`src/rtl/fifo_pkg.sv`:
```
// rtl/fifo_pkg.sv - shared constants, parameter range checks and in-flight tag type for the FIFO read adapter
package fifo_pkg;

  localparam int M_LEVEL_W = 3;

  typedef struct packed {
    logic live;
    logic discard;
  } infl_tag_t;

  function automatic int clog2(input int value);
    int w;
    w = 1;
    while ((1 << w) < value) w++;
    return w;
  endfunction

  function automatic bit rd_latency_ok(input int lat);
    return (lat == 1) || (lat == 2);
  endfunction

  function automatic bit buf_depth_ok(input int depth, input int lat);
    return (depth >= lat + 1) && (depth <= 4);
  endfunction

endpackage

```
`src/rtl/fifo_rd_stream_adapter_if.sv`:
```
// rtl/fifo_rd_stream_adapter_if.sv - FIFO read port plus first-word-fall-through output stream
interface fifo_rd_stream_adapter_if #(
  parameter int c_DATA_WIDTH = 32
);
  import fifo_pkg::*;

  logic                    fifo_rd_empty;
  logic [c_DATA_WIDTH-1:0] fifo_rd_data;
  logic                    fifo_rd_en;
  logic                    fifo_rd_oce;
  logic                    m_valid;
  logic [c_DATA_WIDTH-1:0] m_data;
  logic                    m_ready;
  logic [M_LEVEL_W-1:0]    m_level;

  // master is the adapter itself: it drains the FIFO and sources the stream
  modport master (
    input  fifo_rd_empty, fifo_rd_data, m_ready,
    output fifo_rd_en, fifo_rd_oce, m_valid, m_data, m_level
  );

  modport slave (
    output fifo_rd_empty, fifo_rd_data, m_ready,
    input  fifo_rd_en, fifo_rd_oce, m_valid, m_data, m_level
  );

endinterface

```
`src/rtl/fifo_skid_buf.sv`:
```
// rtl/fifo_skid_buf.sv - circular register buffer with push/pop/flush and occupancy count
module fifo_skid_buf
  import fifo_pkg::*;
#(
  parameter int c_DATA_WIDTH = 32,
  parameter int c_BUF_DEPTH  = 2
) (
  input  logic                    clk,
  input  logic                    rst_n,
  input  logic                    flush,
  input  logic                    push,
  input  logic [c_DATA_WIDTH-1:0] push_data,
  input  logic                    pop,
  output logic [c_DATA_WIDTH-1:0] head_data,
  output logic [M_LEVEL_W-1:0]    occ
);

  localparam int PTR_W = clog2(c_BUF_DEPTH);
  localparam logic [PTR_W-1:0] LAST_PTR = PTR_W'(c_BUF_DEPTH - 1);

  logic [c_DATA_WIDTH-1:0] mem [c_BUF_DEPTH];
  logic [PTR_W-1:0]        wr_ptr;
  logic [PTR_W-1:0]        rd_ptr;

  // depth need not be a power of two, so wrap explicitly
  function automatic logic [PTR_W-1:0] ptr_inc(input logic [PTR_W-1:0] p);
    return (p == LAST_PTR) ? '0 : p + 1'b1;
  endfunction

  always_ff @(posedge clk or negedge rst_n) begin
    if (!rst_n) begin
      wr_ptr <= '0;
      rd_ptr <= '0;
      occ    <= '0;
      for (int i = 0; i < c_BUF_DEPTH; i++) mem[i] <= '0;
    end else if (flush) begin
      wr_ptr <= '0;
      rd_ptr <= '0;
      occ    <= '0;
    end else begin
      if (push) begin
        mem[wr_ptr] <= push_data;
        wr_ptr      <= ptr_inc(wr_ptr);
      end
      if (pop) rd_ptr <= ptr_inc(rd_ptr);
      occ <= occ + M_LEVEL_W'(push) - M_LEVEL_W'(pop);
    end
  end

  assign head_data = mem[rd_ptr];

  a_no_overflow: assert property (@(posedge clk) disable iff (!rst_n)
    !(push && !pop && !flush && (occ == M_LEVEL_W'(c_BUF_DEPTH))));

  a_occ_range: assert property (@(posedge clk) disable iff (!rst_n)
    occ <= M_LEVEL_W'(c_BUF_DEPTH));

endmodule

```
`src/rtl/fifo_rd_stream_adapter.sv`:
```
// rtl/fifo_rd_stream_adapter.sv - credit-checked FIFO reader that re-presents data as a valid/ready stream
module fifo_rd_stream_adapter
  import fifo_pkg::*;
#(
  parameter int c_DATA_WIDTH = 32,
  parameter int c_RD_LATENCY = 1,
  parameter int c_BUF_DEPTH  = c_RD_LATENCY + 1
) (
  input logic                      rd_clk,
  input logic                      rd_rst_n,
  input logic                      flush,
  fifo_rd_stream_adapter_if.master bus
);

  if (!rd_latency_ok(c_RD_LATENCY)) begin : g_bad_latency
    $error("c_RD_LATENCY must be 1 or 2");
  end
  if (!buf_depth_ok(c_BUF_DEPTH, c_RD_LATENCY)) begin : g_bad_depth
    $error("c_BUF_DEPTH must lie in c_RD_LATENCY+1 .. 4");
  end

  infl_tag_t            infl [c_RD_LATENCY];
  logic [M_LEVEL_W-1:0] occ;
  logic [1:0]           infl_live;
  logic [3:0]           credit_used;
  logic                 pop;
  logic                 push;
  logic                 rd_en;

  assign pop = (occ != '0) && bus.m_ready;

  always_comb begin
    infl_live = '0;
    for (int i = 0; i < c_RD_LATENCY; i++)
      infl_live = infl_live + 2'(infl[i].live & ~infl[i].discard);
  end

  // a pop this cycle frees an entry in time for a read issued now
  assign credit_used = 4'(occ) + 4'(infl_live) - 4'(pop);
  assign rd_en       = rd_rst_n & ~bus.fifo_rd_empty & ~flush &
                       (credit_used < 4'(c_BUF_DEPTH));

  always_ff @(posedge rd_clk or negedge rd_rst_n) begin
    if (!rd_rst_n) begin
      for (int i = 0; i < c_RD_LATENCY; i++) infl[i] <= '0;
    end else begin
      infl[0] <= '{live: rd_en, discard: 1'b0};
      for (int i = 1; i < c_RD_LATENCY; i++)
        infl[i] <= '{live: infl[i-1].live, discard: infl[i-1].discard | flush};
    end
  end

  // a return landing in the flush cycle itself is dropped as well
  assign push = infl[c_RD_LATENCY-1].live & ~infl[c_RD_LATENCY-1].discard & ~flush;

  fifo_skid_buf #(
    .c_DATA_WIDTH(c_DATA_WIDTH),
    .c_BUF_DEPTH (c_BUF_DEPTH)
  ) u_skid_buf (
    .clk      (rd_clk),
    .rst_n    (rd_rst_n),
    .flush    (flush),
    .push     (push),
    .push_data(bus.fifo_rd_data),
    .pop      (pop),
    .head_data(bus.m_data),
    .occ      (occ)
  );

  assign bus.fifo_rd_en  = rd_en;
  assign bus.fifo_rd_oce = 1'b1;
  assign bus.m_valid     = (occ != '0);
  assign bus.m_level     = occ;

endmodule

```
`src/flat_wrapper.sv`:
```
// flat-port wrapper written by rule: the top's interface ports become plain ports
module fifo_rd_stream_adapter_flat import fifo_pkg::*;
#(
  parameter int c_DATA_WIDTH = 32,
  parameter int c_RD_LATENCY = 1,
  parameter int c_BUF_DEPTH  = c_RD_LATENCY + 1
)
  (rd_clk, rd_rst_n, flush, bus_fifo_rd_empty, bus_fifo_rd_data, bus_m_ready, bus_fifo_rd_en, bus_fifo_rd_oce, bus_m_valid, bus_m_data, bus_m_level);
  fifo_rd_stream_adapter_if #(.c_DATA_WIDTH(c_DATA_WIDTH)) bus_i ();
  input logic rd_clk;
  input logic rd_rst_n;
  input logic flush;
  input wire logic [$bits(bus_i.fifo_rd_empty)-1:0] bus_fifo_rd_empty;
  input wire logic [$bits(bus_i.fifo_rd_data)-1:0] bus_fifo_rd_data;
  input wire logic [$bits(bus_i.m_ready)-1:0] bus_m_ready;
  output wire logic [$bits(bus_i.fifo_rd_en)-1:0] bus_fifo_rd_en;
  output wire logic [$bits(bus_i.fifo_rd_oce)-1:0] bus_fifo_rd_oce;
  output wire logic [$bits(bus_i.m_valid)-1:0] bus_m_valid;
  output wire logic [$bits(bus_i.m_data)-1:0] bus_m_data;
  output wire logic [$bits(bus_i.m_level)-1:0] bus_m_level;
  assign bus_i.fifo_rd_empty = bus_fifo_rd_empty;
  assign bus_i.fifo_rd_data = bus_fifo_rd_data;
  assign bus_i.m_ready = bus_m_ready;
  assign bus_fifo_rd_en = bus_i.fifo_rd_en;
  assign bus_fifo_rd_oce = bus_i.fifo_rd_oce;
  assign bus_m_valid = bus_i.m_valid;
  assign bus_m_data = bus_i.m_data;
  assign bus_m_level = bus_i.m_level;
  fifo_rd_stream_adapter #(.c_DATA_WIDTH(c_DATA_WIDTH), .c_RD_LATENCY(c_RD_LATENCY), .c_BUF_DEPTH(c_BUF_DEPTH)) u_core (.rd_clk(rd_clk), .rd_rst_n(rd_rst_n), .flush(flush), .bus(bus_i));
endmodule
```
`config.mk`:
```
export PLATFORM = ihp-sg13g2
export DESIGN_NAME = fifo_rd_stream_adapter_flat
export DESIGN_NICKNAME = d
export VERILOG_FILES = /design/src/rtl/fifo_pkg.sv /design/src/rtl/fifo_rd_stream_adapter_if.sv /design/src/rtl/fifo_skid_buf.sv /design/src/rtl/fifo_rd_stream_adapter.sv /design/src/flat_wrapper.sv
export SDC_FILE = /design/constraint.sdc
export NUM_CORES = 1
export LEC_CHECK = 0
export BUFFER_PORTS_ARGS = -buffer_cell sg13g2_buf_2
export CORE_ASPECT_RATIO = 0.7
export CORE_MARGIN = 24
export CORE_UTILIZATION = 54
export CTS_CLUSTER_SIZE = 5
export DETAILED_ROUTE_END_ITERATION = 10
export GPL_TIMING_DRIVEN = 0
export PLACE_DENSITY = 0.84
export SYNTH_ARGS = -nofsm -noshare
export SYNTH_HDL_FRONTEND = slang
export SYNTH_SLANG_ARGS = --single-unit
```
`constraint.sdc`:
```
create_clock -name rd_clk -period 1.21 [get_ports rd_clk]
set_input_delay 0.121 -clock rd_clk [delete_from_list [all_inputs] [get_ports rd_clk]]
set_output_delay 0.121 -clock rd_clk [all_outputs]
set_load 0.005 [all_outputs]
```
=== Word-level counts from Yosys, hierarchy flattened ===
Cells that the tools add are included.

* Logic and storage cells: 43
* Register bits after elaboration: 70

* $add $sub $neg: 6
* Bitwise operators: 8
* Muxes and demuxes: 13
* Reductions and logical operators: 6
* $lt $le $gt $ge: 4

{| class="wikitable"
|+ Operator list
! cell !! count
|-
| 2-to-1 mux 32 bit || 4
|-
| bitwise mux 64 bit || 1
|-
| demux 32 bit (select 1 bit) || 1
|-
| 2-to-1 mux 1 bit || 6
|-
| adder 3 x 1 -> 4 bit || 1
|-
| bitwise AND 1 bit || 4
|-
| greater-or-equal comparator 2 bit (second input constant) || 2
|-
| less-than comparator 4 x 2 -> 1 bit (second input constant) || 1
|-
| inverter 1 -> 2 bit || 2
|-
| nonzero test 2 bit || 2
|-
| subtractor 4 x 1 -> 4 bit || 1
|-
| adder 3 x 1 -> 3 bit || 1
|-
| 2-to-1 mux 3 bit || 1
|-
| nonzero test 3 bit || 1
|-
| subtractor 3 x 1 -> 3 bit || 1
|-
| adder 1 bit (second input constant) || 2
|-
| logical AND 1 bit || 2
|-
| less-than comparator 2 x 1 -> 1 bit (second input constant) || 1
|-
| inverter 1 bit || 2
|-
| AND reduction 2 bit || 1
|}

=== Depth between registers and ports, before layout ===
Gate-level depths: netlist (run 1).

* Depth after elaboration: 6
* Mapped depth: 5
* Gate-level depth less buffers: 4

=== Cells and area by module ===
From an unflattened synthesis (run 1), not the netlist that was laid out.

* Cells, all modules: 210
* Area total of the unflattened synthesis: 5704.4 um2

{| class="wikitable"
|+ By module, submodules not included
! module !! cells an instance !! instances !! seq. area each (um2) !! area an instance (um2)
|-
| fifo_skid_buf || 199 || 1 || 3380.2 || 5550.2
|-
| fifo_rd_stream_adapter || 11 || 1 || 49.0 || 154.2
|}

=== Worst setup path after synthesis (run 1) ===
Ideal clock, no wire load.

* Kind: register to register
* Start: register u_core.infl[1] (netlist bit)
* End: register u_core.u_skid_buf.mem[33] (netlist bit)
* Library setup time: 0.122 ns
* Path slack: 0.240 ns
* Clock period less this slack: 0.970 ns
* Arrival time: 0.848 ns
* Cell stages (with the launch flop): 6
* Cell sequence: dfrbpq_1 > buf_16 > inv_8 > nor3_2 > buf_8 > mux2_1

* Word-level cells in the longest chain between the ends: 2

{| class="wikitable"
|+ RTL lines
! item !! RTL line !! text
|-
| start: declaration || fifo_rd_stream_adapter.sv:22 || <nowiki>infl_tag_t infl [c_RD_LATENCY];</nowiki>
|-
| start signal: indexed assignment || fifo_rd_stream_adapter.sv:49 || <nowiki>infl[i] <= '{live: infl[i-1].live, discard: infl[i-1].discard | flush};</nowiki>
|-
| bitwise AND 1 bit || fifo_rd_stream_adapter.sv:54 || <nowiki>assign push = infl[c_RD_LATENCY-1].live & ~infl[c_RD_LATENCY-1].discard & ~flush;</nowiki>
|-
| AND reduction 2 bit (no line) || - ||
|-
| end signal: indexed assignment || fifo_skid_buf.sv:42 || <nowiki>mem[wr_ptr] <= push_data;</nowiki>
|-
| end: declaration || fifo_skid_buf.sv:21 || <nowiki>logic [c_DATA_WIDTH-1:0] mem [c_BUF_DEPTH];</nowiki>
|}

No other way between the ends.
A chain may end at the register's enable or synchronous reset.

=== Worst setup path in the final report (run 1) ===
* Start: register u_core.u_skid_buf.occ[0]
* End: output bus_fifo_rd_en

* Word-level cells in the longest chain between the ends: 5
* Elaborated cells on any way between the ends: 6
* Classes of those cells: add/sub: 2; order compare: 1; bitwise: 1; reduce/logical: 2

{| class="wikitable"
|+ RTL lines
! item !! RTL line !! text
|-
| start: declaration || fifo_skid_buf.sv:15 || <nowiki>output logic [M_LEVEL_W-1:0] occ</nowiki>
|-
| start signal: assignment || fifo_skid_buf.sv:46 || <nowiki>occ <= occ + M_LEVEL_W'(push) - M_LEVEL_W'(pop);</nowiki>
|-
| branches (longest 2 deep; another with adder 3 x 1 -> 4 bit) || - ||
|-
| subtractor 4 x 1 -> 4 bit (*) || fifo_rd_stream_adapter.sv:39 || <nowiki>assign credit_used = 4'(occ) + 4'(infl_live) - 4'(pop);</nowiki>
|-
| less-than comparator 4 x 2 -> 1 bit (*) || fifo_rd_stream_adapter.sv:41 || <nowiki>(credit_used < 4'(c_BUF_DEPTH));</nowiki>
|-
| bitwise AND 1 bit (*) || fifo_rd_stream_adapter.sv:40 || <nowiki>assign rd_en = rd_rst_n & ~bus.fifo_rd_empty & ~flush &</nowiki>
|-
| end: declaration || flat_wrapper.sv:16 || <nowiki>output wire logic [$bits(bus_i.fifo_rd_en)-1:0] bus_fifo_rd_en;</nowiki>
|}

Every way passes the cells marked *.

==> results.tsv, run 1 <==
metric	value	unit
status	complete, but fails checks	
violations	max-fanout violations	
die_y	134	um
cts_max_level	4	
rsz0062_at_grt	yes	
seq_area_frac_synth	59.9	%
synth_area_leaders	dfrbpq_1 (60%), mux2_1 (30%), buf_8 (1.2%), mux2_2 (1.0%), buf_16 (0.79%)	
dp_hpwl	8.22	mm
whs	0.0279	ns
reg2reg_setup_slack	0.17	ns
clkSlewWorstSetupHoldPaths	0.03	ns
skew	0.00187	ns
numClockSinks	70	
synth_top_cell_by_area	dfrbpq_1	
drive_above_1_share	32.2	%
min_period_over_period	93.8	%
tritoncts	built	
rows	22	
io-pin-count	75	
reg2reg_to	u_core.u_skid_buf.mem[62]	
power_density	842	mW/mm2
start_kind	register	
p_total	6.50	mW
slew_headroom	90.5	%
max-vdd-ir-drop	10.8	mV
wl_per_cell	29.6	um
ys_seq_elements	70	
worst_pin_slew	0.238	ns
vias_per_cell	5.71	
hold_viol_final	0	
dieWidth	171	um
initial_core_util	56.0	%
vias	2128	
layout.nets	402	
hold_path.startpoint	bus_m_ready	
cts_made_buffers	17	
period_minus_slack	1.14	ns
core_area	0.0102	mm2
cts.path.max_buffers	2	
worstPathArrival	1.01	ns
drtIter0Drc	105	
tap_cells	0	
grt-ovfl-total	0	
crit_path_end_kind	primary output	
synth_cell_types	24	
die-area	0.0229	mm2
synth.avg_cell_area	26.9	um2
syn_area	0.00572	mm2
place.gp.congestion	0.516	
cp_max_fo	4	
clock_latency	0.33	ns
synthCells	213	
worst_path_max_delay_cell	dfrbpq_2	
fmax	0.881	GHz
antenna_left	0	
post-route-drc-count	0	
hold_class	input pin to register	
worstPathCellList	o21ai_1 -> a22oi_1 -> nor4_2 -> buf_2	
portBuffers	73	
synthesis.nets	250	
hold_path_depth	3	
finalSetupTns	0	ns
maxCapViolations	0	
firstDrtPassIters	4	
drv_slew	0	
hold_end	u_core.u_skid_buf.occ[1]	
antenna_found_initial	0	
ys_warn_count	1	
grt_pass1_vias	2429	
synthDominantCellAreaShare	59.9	%
startpoint	u_core.u_skid_buf.occ[0]	
area_delta_synth_final	35.0	%
rr_worst_depth	7	
grt.total_usage	6.76	%
n_antenna_cell	0	
root_buffer	buf_4	
p_leak	231	nW
cp.required	1.09	ns
fanout_violations	1	
slowest_delay	0.19	ns
critPathKind	register to primary output	
grt_max_degree	17	
finalSetupViolCount	0	
grt_pass1_wl	16.8	mm
routed_wl	11.0	mm
r2r-start	u_core.infl[1]	
[flip-flops by register name, indices dropped and copies added (netlist names)]
name                      count
u_core.u_skid_buf.wr_ptr      1
u_core.u_skid_buf.rd_ptr      1
u_core.u_skid_buf.occ         3
u_core.infl                   1
u_core.u_skid_buf.mem        64
[cells in the mapped netlist, drive strengths merged]
| cell | instances |
|---|---|
| tiehi | 1 |
| nand2b | 4 |
| xor2 | 1 |
| dfrbpq | 70 |
| and4 | 1 |
| mux2 | 98 |
| nand3b | 1 |
| a21oi | 3 |
| o21ai | 1 |
| buf | 13 |
| nor2b | 2 |
| nand2 | 1 |
| nor2 | 4 |
| nor3 | 2 |
| a22oi | 2 |
| xnor2 | 3 |
| nor4 | 2 |
| inv | 4 |
[cell usage in the layout (no fill, tap or decap)]
master and instances:
a21oi_1 3, a22oi_1 2, and4_1 1, buf_1 19, buf_16 1, buf_2 77
buf_4 8, buf_8 24, dfrbpq_1 66, dfrbpq_2 4, dlygate4sd3_1 34, inv_1 13
inv_8 1, mux2_1 95, mux2_2 3, nand2_1 1, nand2b_1 4, nand3b_1 1
nor2_1 4, nor2b_1 2, nor3_1 1, nor3_2 1, nor4_1 1, nor4_2 1
o21ai_1 1, tiehi 1, xnor2_1 3, xor2_1 1
[metrics by stage]
step	setup slack (ns)	cell area [um2]	instances	utilization, %
floorplan	0.240	5720	213	-
global placement	-0.173	6380	286	62.5
detailed placement	-0.424	6540	308	64.0
CTS	0.00600	7710	372	75.4
global route	-0.0431	7730	373	75.6
finish	0.0746	7730	373	75.6
[kinds of logic after synthesis]
group / after synthesis / share of synthesized area [%]
simple gates: 17 / 2.89
other cells: 1 / 0.127
mux: 98 / 31.2
compound gates: 6 / 1.01
xor+xnor: 4 / 1.01
buf+inv: 17 / 3.87
flops: 70 / 59.9
[power by group]
part	switching, mW	total, mW	internal, mW
Clock	0.629	1.65	1.02
Sequential	0.147	3.84	3.70
Combinational	0.332	1.01	0.680
Total	1.11	6.50	5.40
[worst max path at each step]
| stage | end | slack [ns] |
|---|---|---|
| after floorplan | u_core.u_skid_buf.mem[33] | 0.24 |
| after global placement | bus_fifo_rd_en | -0.17 |
| after detailed placement | u_core.u_skid_buf.mem[52] | -0.42 |
| after CTS | bus_fifo_rd_en | 0.006 |
| after global routing | bus_fifo_rd_en | -0.04 |
| final | bus_fifo_rd_en | 0.07 |
[metal layers]
layer   part of all wire (%)  GRT usage [%]  wire length, um  up-vias
Metal1                     -              -                -     1126
Metal2                    48           15.3             5330      972
Metal3                    50           12.1             5530       28
Metal4                   1.6              0              173        2
Metal5                0.0091              0                1        -
[worst max-delay path: cells and delay by family, from the launching register on]
family          cells  cell delay, ns
flops               1            0.19
simple gates        1            0.15
compound gates      2            0.23
buf+inv             1            0.11
[final cells by class]
class / count / area (um2)
fill: 385 / 2490
clock inverter: 10 / 54.4
multi-input combinational: 125 / 2080
sequential: 70 / 3440
tie: 1 / 7.26
clock buffer: 17 / 392
inverter: 4 / 34.5
timing repair buffer: 135 / 1570
buffer: 11 / 160
[timing repair]
item,4_1_cts,5_1_grt
pin swaps,2,3
endpoints found under the hold margin,70,0
gates resized for setup,28,7
setup buffers,4,2
setup endpoints to repair,87,37
cloned,0,0
hold buffers,34,0
Note: power is estimated with default switching activity, not from simulation.
==> run 2, diff against run 1 <==
- HOLD_SLACK_MARGIN: not set -> 0.05
==> run 2 against run 1 <==
The flow still finishes with violations (max-fanout violations); largest power group unchanged; first-iteration DRC count up 16%; critical endpoint unchanged; register-to-register slack about the same; die area unchanged; non-clock buffer count up 1; design area up 0.21%; clock skew about the same; total power about the same.
==> results.tsv, run 2 (same netlist as run 1, synthesis figures left out) <==
metric	value	unit
status	complete, but fails checks	
violations	max-fanout violations	
die-area	0.0229	mm2
area_delta_synth_final	35.3	%
design_area	0.00774	mm2
layout_common_cells	mux2_1 (95), buf_2 (77), dfrbpq_1 (66), dlygate4sd3_1 (35), buf_8 (24)	
dp_hpwl	8.22	mm
whs	0.0722	ns
crit_family	compound AO/OA/AOI/OAI gates	
hold_class	input pin to register	
r2r-start	u_core.infl[1]	
cp.required	1.09	ns
worstPathCellList	o21ai_1 -> a22oi_1 -> nor4_2 -> buf_2	
dieWidth	171	um
min_period_over_period	94.0	%
critPathKind	register to primary output	
drtIter0Drc	122	
place.gp.congestion	0.516	
numClockSinks	70	
drv_slew	0	
fmax	0.880	GHz
placed_area	0.00654	mm2
cts.path.max_buffers	2	
cts_max_level	4	
p_leak	230	nW
tap_cells	0	
p_total	6.51	mW
largest_register	u_core.u_skid_buf.mem	
place_inst	308	
io-pin-count	75	
core_area	0.0102	mm2
initial_core_util	56.0	%
routed_wl	11.1	mm
grt_pass1_wl	16.8	mm
hold_end	u_core.u_skid_buf.occ[2]	
wl_per_cell	29.6	um
hold_path_depth	4	
finalSetupViolCount	0	
largest_reg_flops	64	
hold_viol_final	0	
setup_ws	0.0732	ns
cp_max_fo	4	
reg2reg_setup_slack	0.17	ns
worstPathArrival	1.02	ns
drive_above_1_share	32.1	%
clock_latency	0.33	ns
portBuffers	73	
max-vdd-ir-drop	10.8	mV
maxCapViolations	0	
worst_path_max_delay_cell	dfrbpq_2	
rr_worst_depth	7	
grt.total_usage	6.78	%
vias_per_cell	5.70	
layout_commonest_cell	mux2_1	
cts_made_buffers	17	
finalSetupTns	0	ns
hold_path.startpoint	bus_m_ready	
slew_headroom	90.6	%
period_minus_slack	1.14	ns
reg2reg_to	u_core.u_skid_buf.mem[62]	
vias	2131	
rsz0062_at_grt	yes	
start_kind	register	
reg_top3	u_core.u_skid_buf.mem: 64 flops, u_core.u_skid_buf.occ: 3 flops	
post-route-drc-count	0	
slowest_delay	0.19	ns
grt_pass1_vias	2431	
crit_buf_inv	1	
antenna_found_initial	0	
crit_path_end_kind	primary output	
layout.nets	403	
fin_util	75.8	%
fanout_violations	1	
tritoncts	built	
final_cells	374	
dp_slack	-0.424	ns
worst_pin_slew	0.235	ns
firstDrtPassIters	4	
rows	22	
power_density	840	mW/mm2
grt-ovfl-total	0	
die_y	134	um
root_buffer	buf_4	
antenna_left	0	
skew	0.00189	ns
clkSlewWorstSetupHoldPaths	0.03	ns
grt_max_degree	17	
n_antenna_cell	0	
## run 2: per-layer routing
| metal | routed length (um) | vias up | GRT usage [%] |
|---|---|---|---|
| Metal3 | 5560 | 22 | 12.1 |
| Metal4 | 146 | 2 | 0 |
| Metal5 | 1 | - | 0 |
| Metal2 | 5380 | 980 | 15.4 |
| Metal1 | - | 1127 | - |
## run 2: final cells by class
cell class / count / area (um2)
multi-input combinational: 125 / 2080
tie: 1 / 7.26
clock inverter: 10 / 54.4
clock buffer: 17 / 392
inverter: 4 / 34.5
sequential: 70 / 3440
buffer: 11 / 160
timing repair buffer: 136 / 1580
fill: 385 / 2470
## run 2: how the worst max path moves through the flow
stage | slack [ns] | to | start | cells past startpoint
after floorplan | 0.24 | u_core.u_skid_buf.mem[33] | u_core.infl[1] | 5
after global placement | -0.17 | bus_fifo_rd_en | rd_rst_n | 4
final | 0.07 | bus_fifo_rd_en | u_core.u_skid_buf.occ[0] | 4
after global routing | -0.04 | bus_fifo_rd_en | u_core.u_skid_buf.occ[0] | 4
after detailed placement | -0.42 | u_core.u_skid_buf.mem[52] | u_core.infl[1] | 7
after CTS | 0.006 | bus_fifo_rd_en | u_core.u_skid_buf.occ[0] | 4
## run 2: what timing repair did
item                                    in CTS  in global routing
hold endpoints to repair                    70                  0
endpoints found under the setup margin      87                 37
pin swaps                                    2                  3
setup buffers                                4                  2
resized for setup                           28                  7
hold buffers                                35                  0
## run 2: worst min-delay path, cell delays in order
cell and delay, ns:
buf_2 0.08, nor2b_1 0.05, a21oi_1 0.08, nor4_1 0.04
## run 2: power breakdown
part | switching [mW] | total (mW) | internal, mW
clock network | 0.629 | 1.65 | 1.02
registers | 0.147 | 3.84 | 3.70
logic | 0.333 | 1.01 | 0.681
total | 1.11 | 6.51 | 5.40
==> run 3, diff against run 2 <==
- CORE_UTILIZATION: 54 -> 40
- PLACE_DENSITY: 0.84 -> 0.7
==> run 3 against run 2 <==
The run still ends with max-fanout violations unresolved; routed wire length is 8.3% higher; combinational power hardly changed; critical path depth is 7 higher; sequential power hardly changed; die area is 23% higher; critical path type is now register to register; largest power group unchanged.
==> results.tsv, run 3 (same netlist as run 1, synthesis figures left out) <==
metric	value	unit
drive_above_1_share	32.4	%
post-route-drc-count	0	
maxCapViolations	0	
dp_slack	-0.455	ns
rows	25	
numClockSinks	70	
layout_commonest_cell	mux2_1	
critPathKind	register to register	
antenna_left	0	
multi_input_area	0.00208	mm2
largest_reg_flops	64	
skew	0.00331	ns
cp_max_fo	8	
hold_viol_final	0	
worstPathArrival	1.34	ns
grt-ovfl-total	0	
fillers	636	
n_antenna_cell	0	
cp.required	1.38	ns
rsz0062_at_grt	yes	
die-area	0.0283	mm2
die_y	148	um
worst_pin_slew	0.241	ns
fin_util	60.6	%
whs	0.138	ns
power_frac_clock	36.8	%
wl_per_cell	31.3	um
violations	max-fanout violations	
placed_area	0.00654	mm2
place.gp.congestion	0.533	
routed_wl	12.0	mm
start_kind	register	
clkSlewWorstSetupHoldPaths	0.03	ns
cts_made_buffers	17	
antenna_found_initial	0	
largest_register	u_core.u_skid_buf.mem	
fanout_violations	1	
ff_latch_area	0.00344	mm2
clock_latency	0.29	ns
p_sw	1.31	mW
p_total	7.69	mW
wl_metal3	5.94	mm
combPwrFrac	13.2	%
initial_core_util	42.5	%
status	complete, but fails checks	
drv_slew	0	
wl_metal4	62	um
cts_max_level	4	
p_sw_share	17.0	%
tap_cells	0	
grt_max_degree	17	
reg_top3	u_core.u_skid_buf.mem: 64 flops, u_core.u_skid_buf.occ: 3 flops	
design_area	0.00816	mm2
root_buffer	buf_8	
drtIter0Drc	136	
portBuffers	73	
vias	2169	
layout.nets	412	
grt_pass1_wl	18.3	mm
setup_ws	0.0363	ns
p_leak	415	nW
wl_metal2	6.00	mm
finalSetupViolCount	0	
slew_headroom	90.4	%
crit_path_end_kind	register	
cts.path.max_buffers	2	
power_density	942	mW/mm2
tritoncts	built	
seqPwrFrac	49.9	%
layout_common_cells	mux2_1 (95), buf_2 (82), dfrbpq_1 (66), dlygate4sd3_1 (35), buf_1 (25)	
area_delta_synth_final	42.5	%
hold_class	input pin to register	
grt_pass1_vias	2526	
dp_hpwl	8.83	mm
grt.total_usage	5.93	%
min_period_over_period	97.0	%
fmax	0.852	GHz
finalSetupTns	0	ns
firstDrtPassIters	4	
p_int	6.38	mW
final_cells	383	
place_inst	308	
period_minus_slack	1.17	ns
max-vdd-ir-drop	5.20	mV
vias_per_cell	5.66	
dieWidth	191	um
core_area	0.0135	mm2
io-pin-count	75	
[run 3: cell type report]
type,instances,area share [%]
inverter,4,0.423
buffer,10,1.62
tie,1,0.0890
timing repair buffer,146,20.4
clock inverter,10,0.667
multi-input combinational,125,25.5
sequential,70,42.1
clock buffer,17,9.19
[run 3: final timing paths]
kind,startpoint,slack (ns),endpoint,depth (start not counted)
worst min-delay path,bus_m_ready,0.14,u_core.u_skid_buf.occ[2],4
worst min register to register,u_core.u_skid_buf.mem[2],0.31,u_core.u_skid_buf.mem[2],1
worst max register to register,u_core.u_skid_buf.occ[1],0.04,u_core.u_skid_buf.occ[1],11
max in group asynchronous,rd_rst_n,0.50,u_core.u_skid_buf.mem[38],4
min in group asynchronous,rd_rst_n,0.32,u_core.u_skid_buf.occ[2],3
worst max-delay path,u_core.u_skid_buf.occ[1],0.04,u_core.u_skid_buf.occ[1],11
[run 3: what timing repair did]
item | CTS | global route
pin swaps | 4 | 4
gates resized for setup | 27 | 8
setup endpoints to repair | 84 | 41
hold buffers | 35 | 0
hold endpoints to repair | 70 | 0
cloned | 0 | 0
setup buffers | 11 | 5
[run 3: critical path, cell delays in order (launching register included)]
cell      delay, ns
dfrbpq_2       0.23
o21ai_1        0.09
buf_1          0.08
buf_1          0.06
buf_1          0.06
buf_1          0.07
buf_1          0.07
buf_1          0.07
buf_1          0.06
buf_1          0.06
mux2_2         0.14
a21oi_2        0.06
[run 3: layer usage]
| layer | track usage [%] | vias up | share of wire, % |
|---|---|---|---|
| Metal5 | 0 | - | 0 |
| Metal4 | 0 | 0 | 0.52 |
| Metal3 | 10.6 | 16 | 49 |
| Metal2 | 13.4 | 1005 | 50 |
| Metal1 | - | 1148 | - |
[run 3: power groups by stage]
stage | clock network (mW) | registers [mW] | logic (mW)
final | 2.83 | 3.84 | 1.02
after global routing | 2.99 | 3.88 | 1.13
after detailed placement | 0 | 3.87 | 0.935
after global placement | 0 | 3.86 | 0.901
after floorplan | 0 | 3.82 | 0.519
after CTS | 2.88 | 3.85 | 1.03
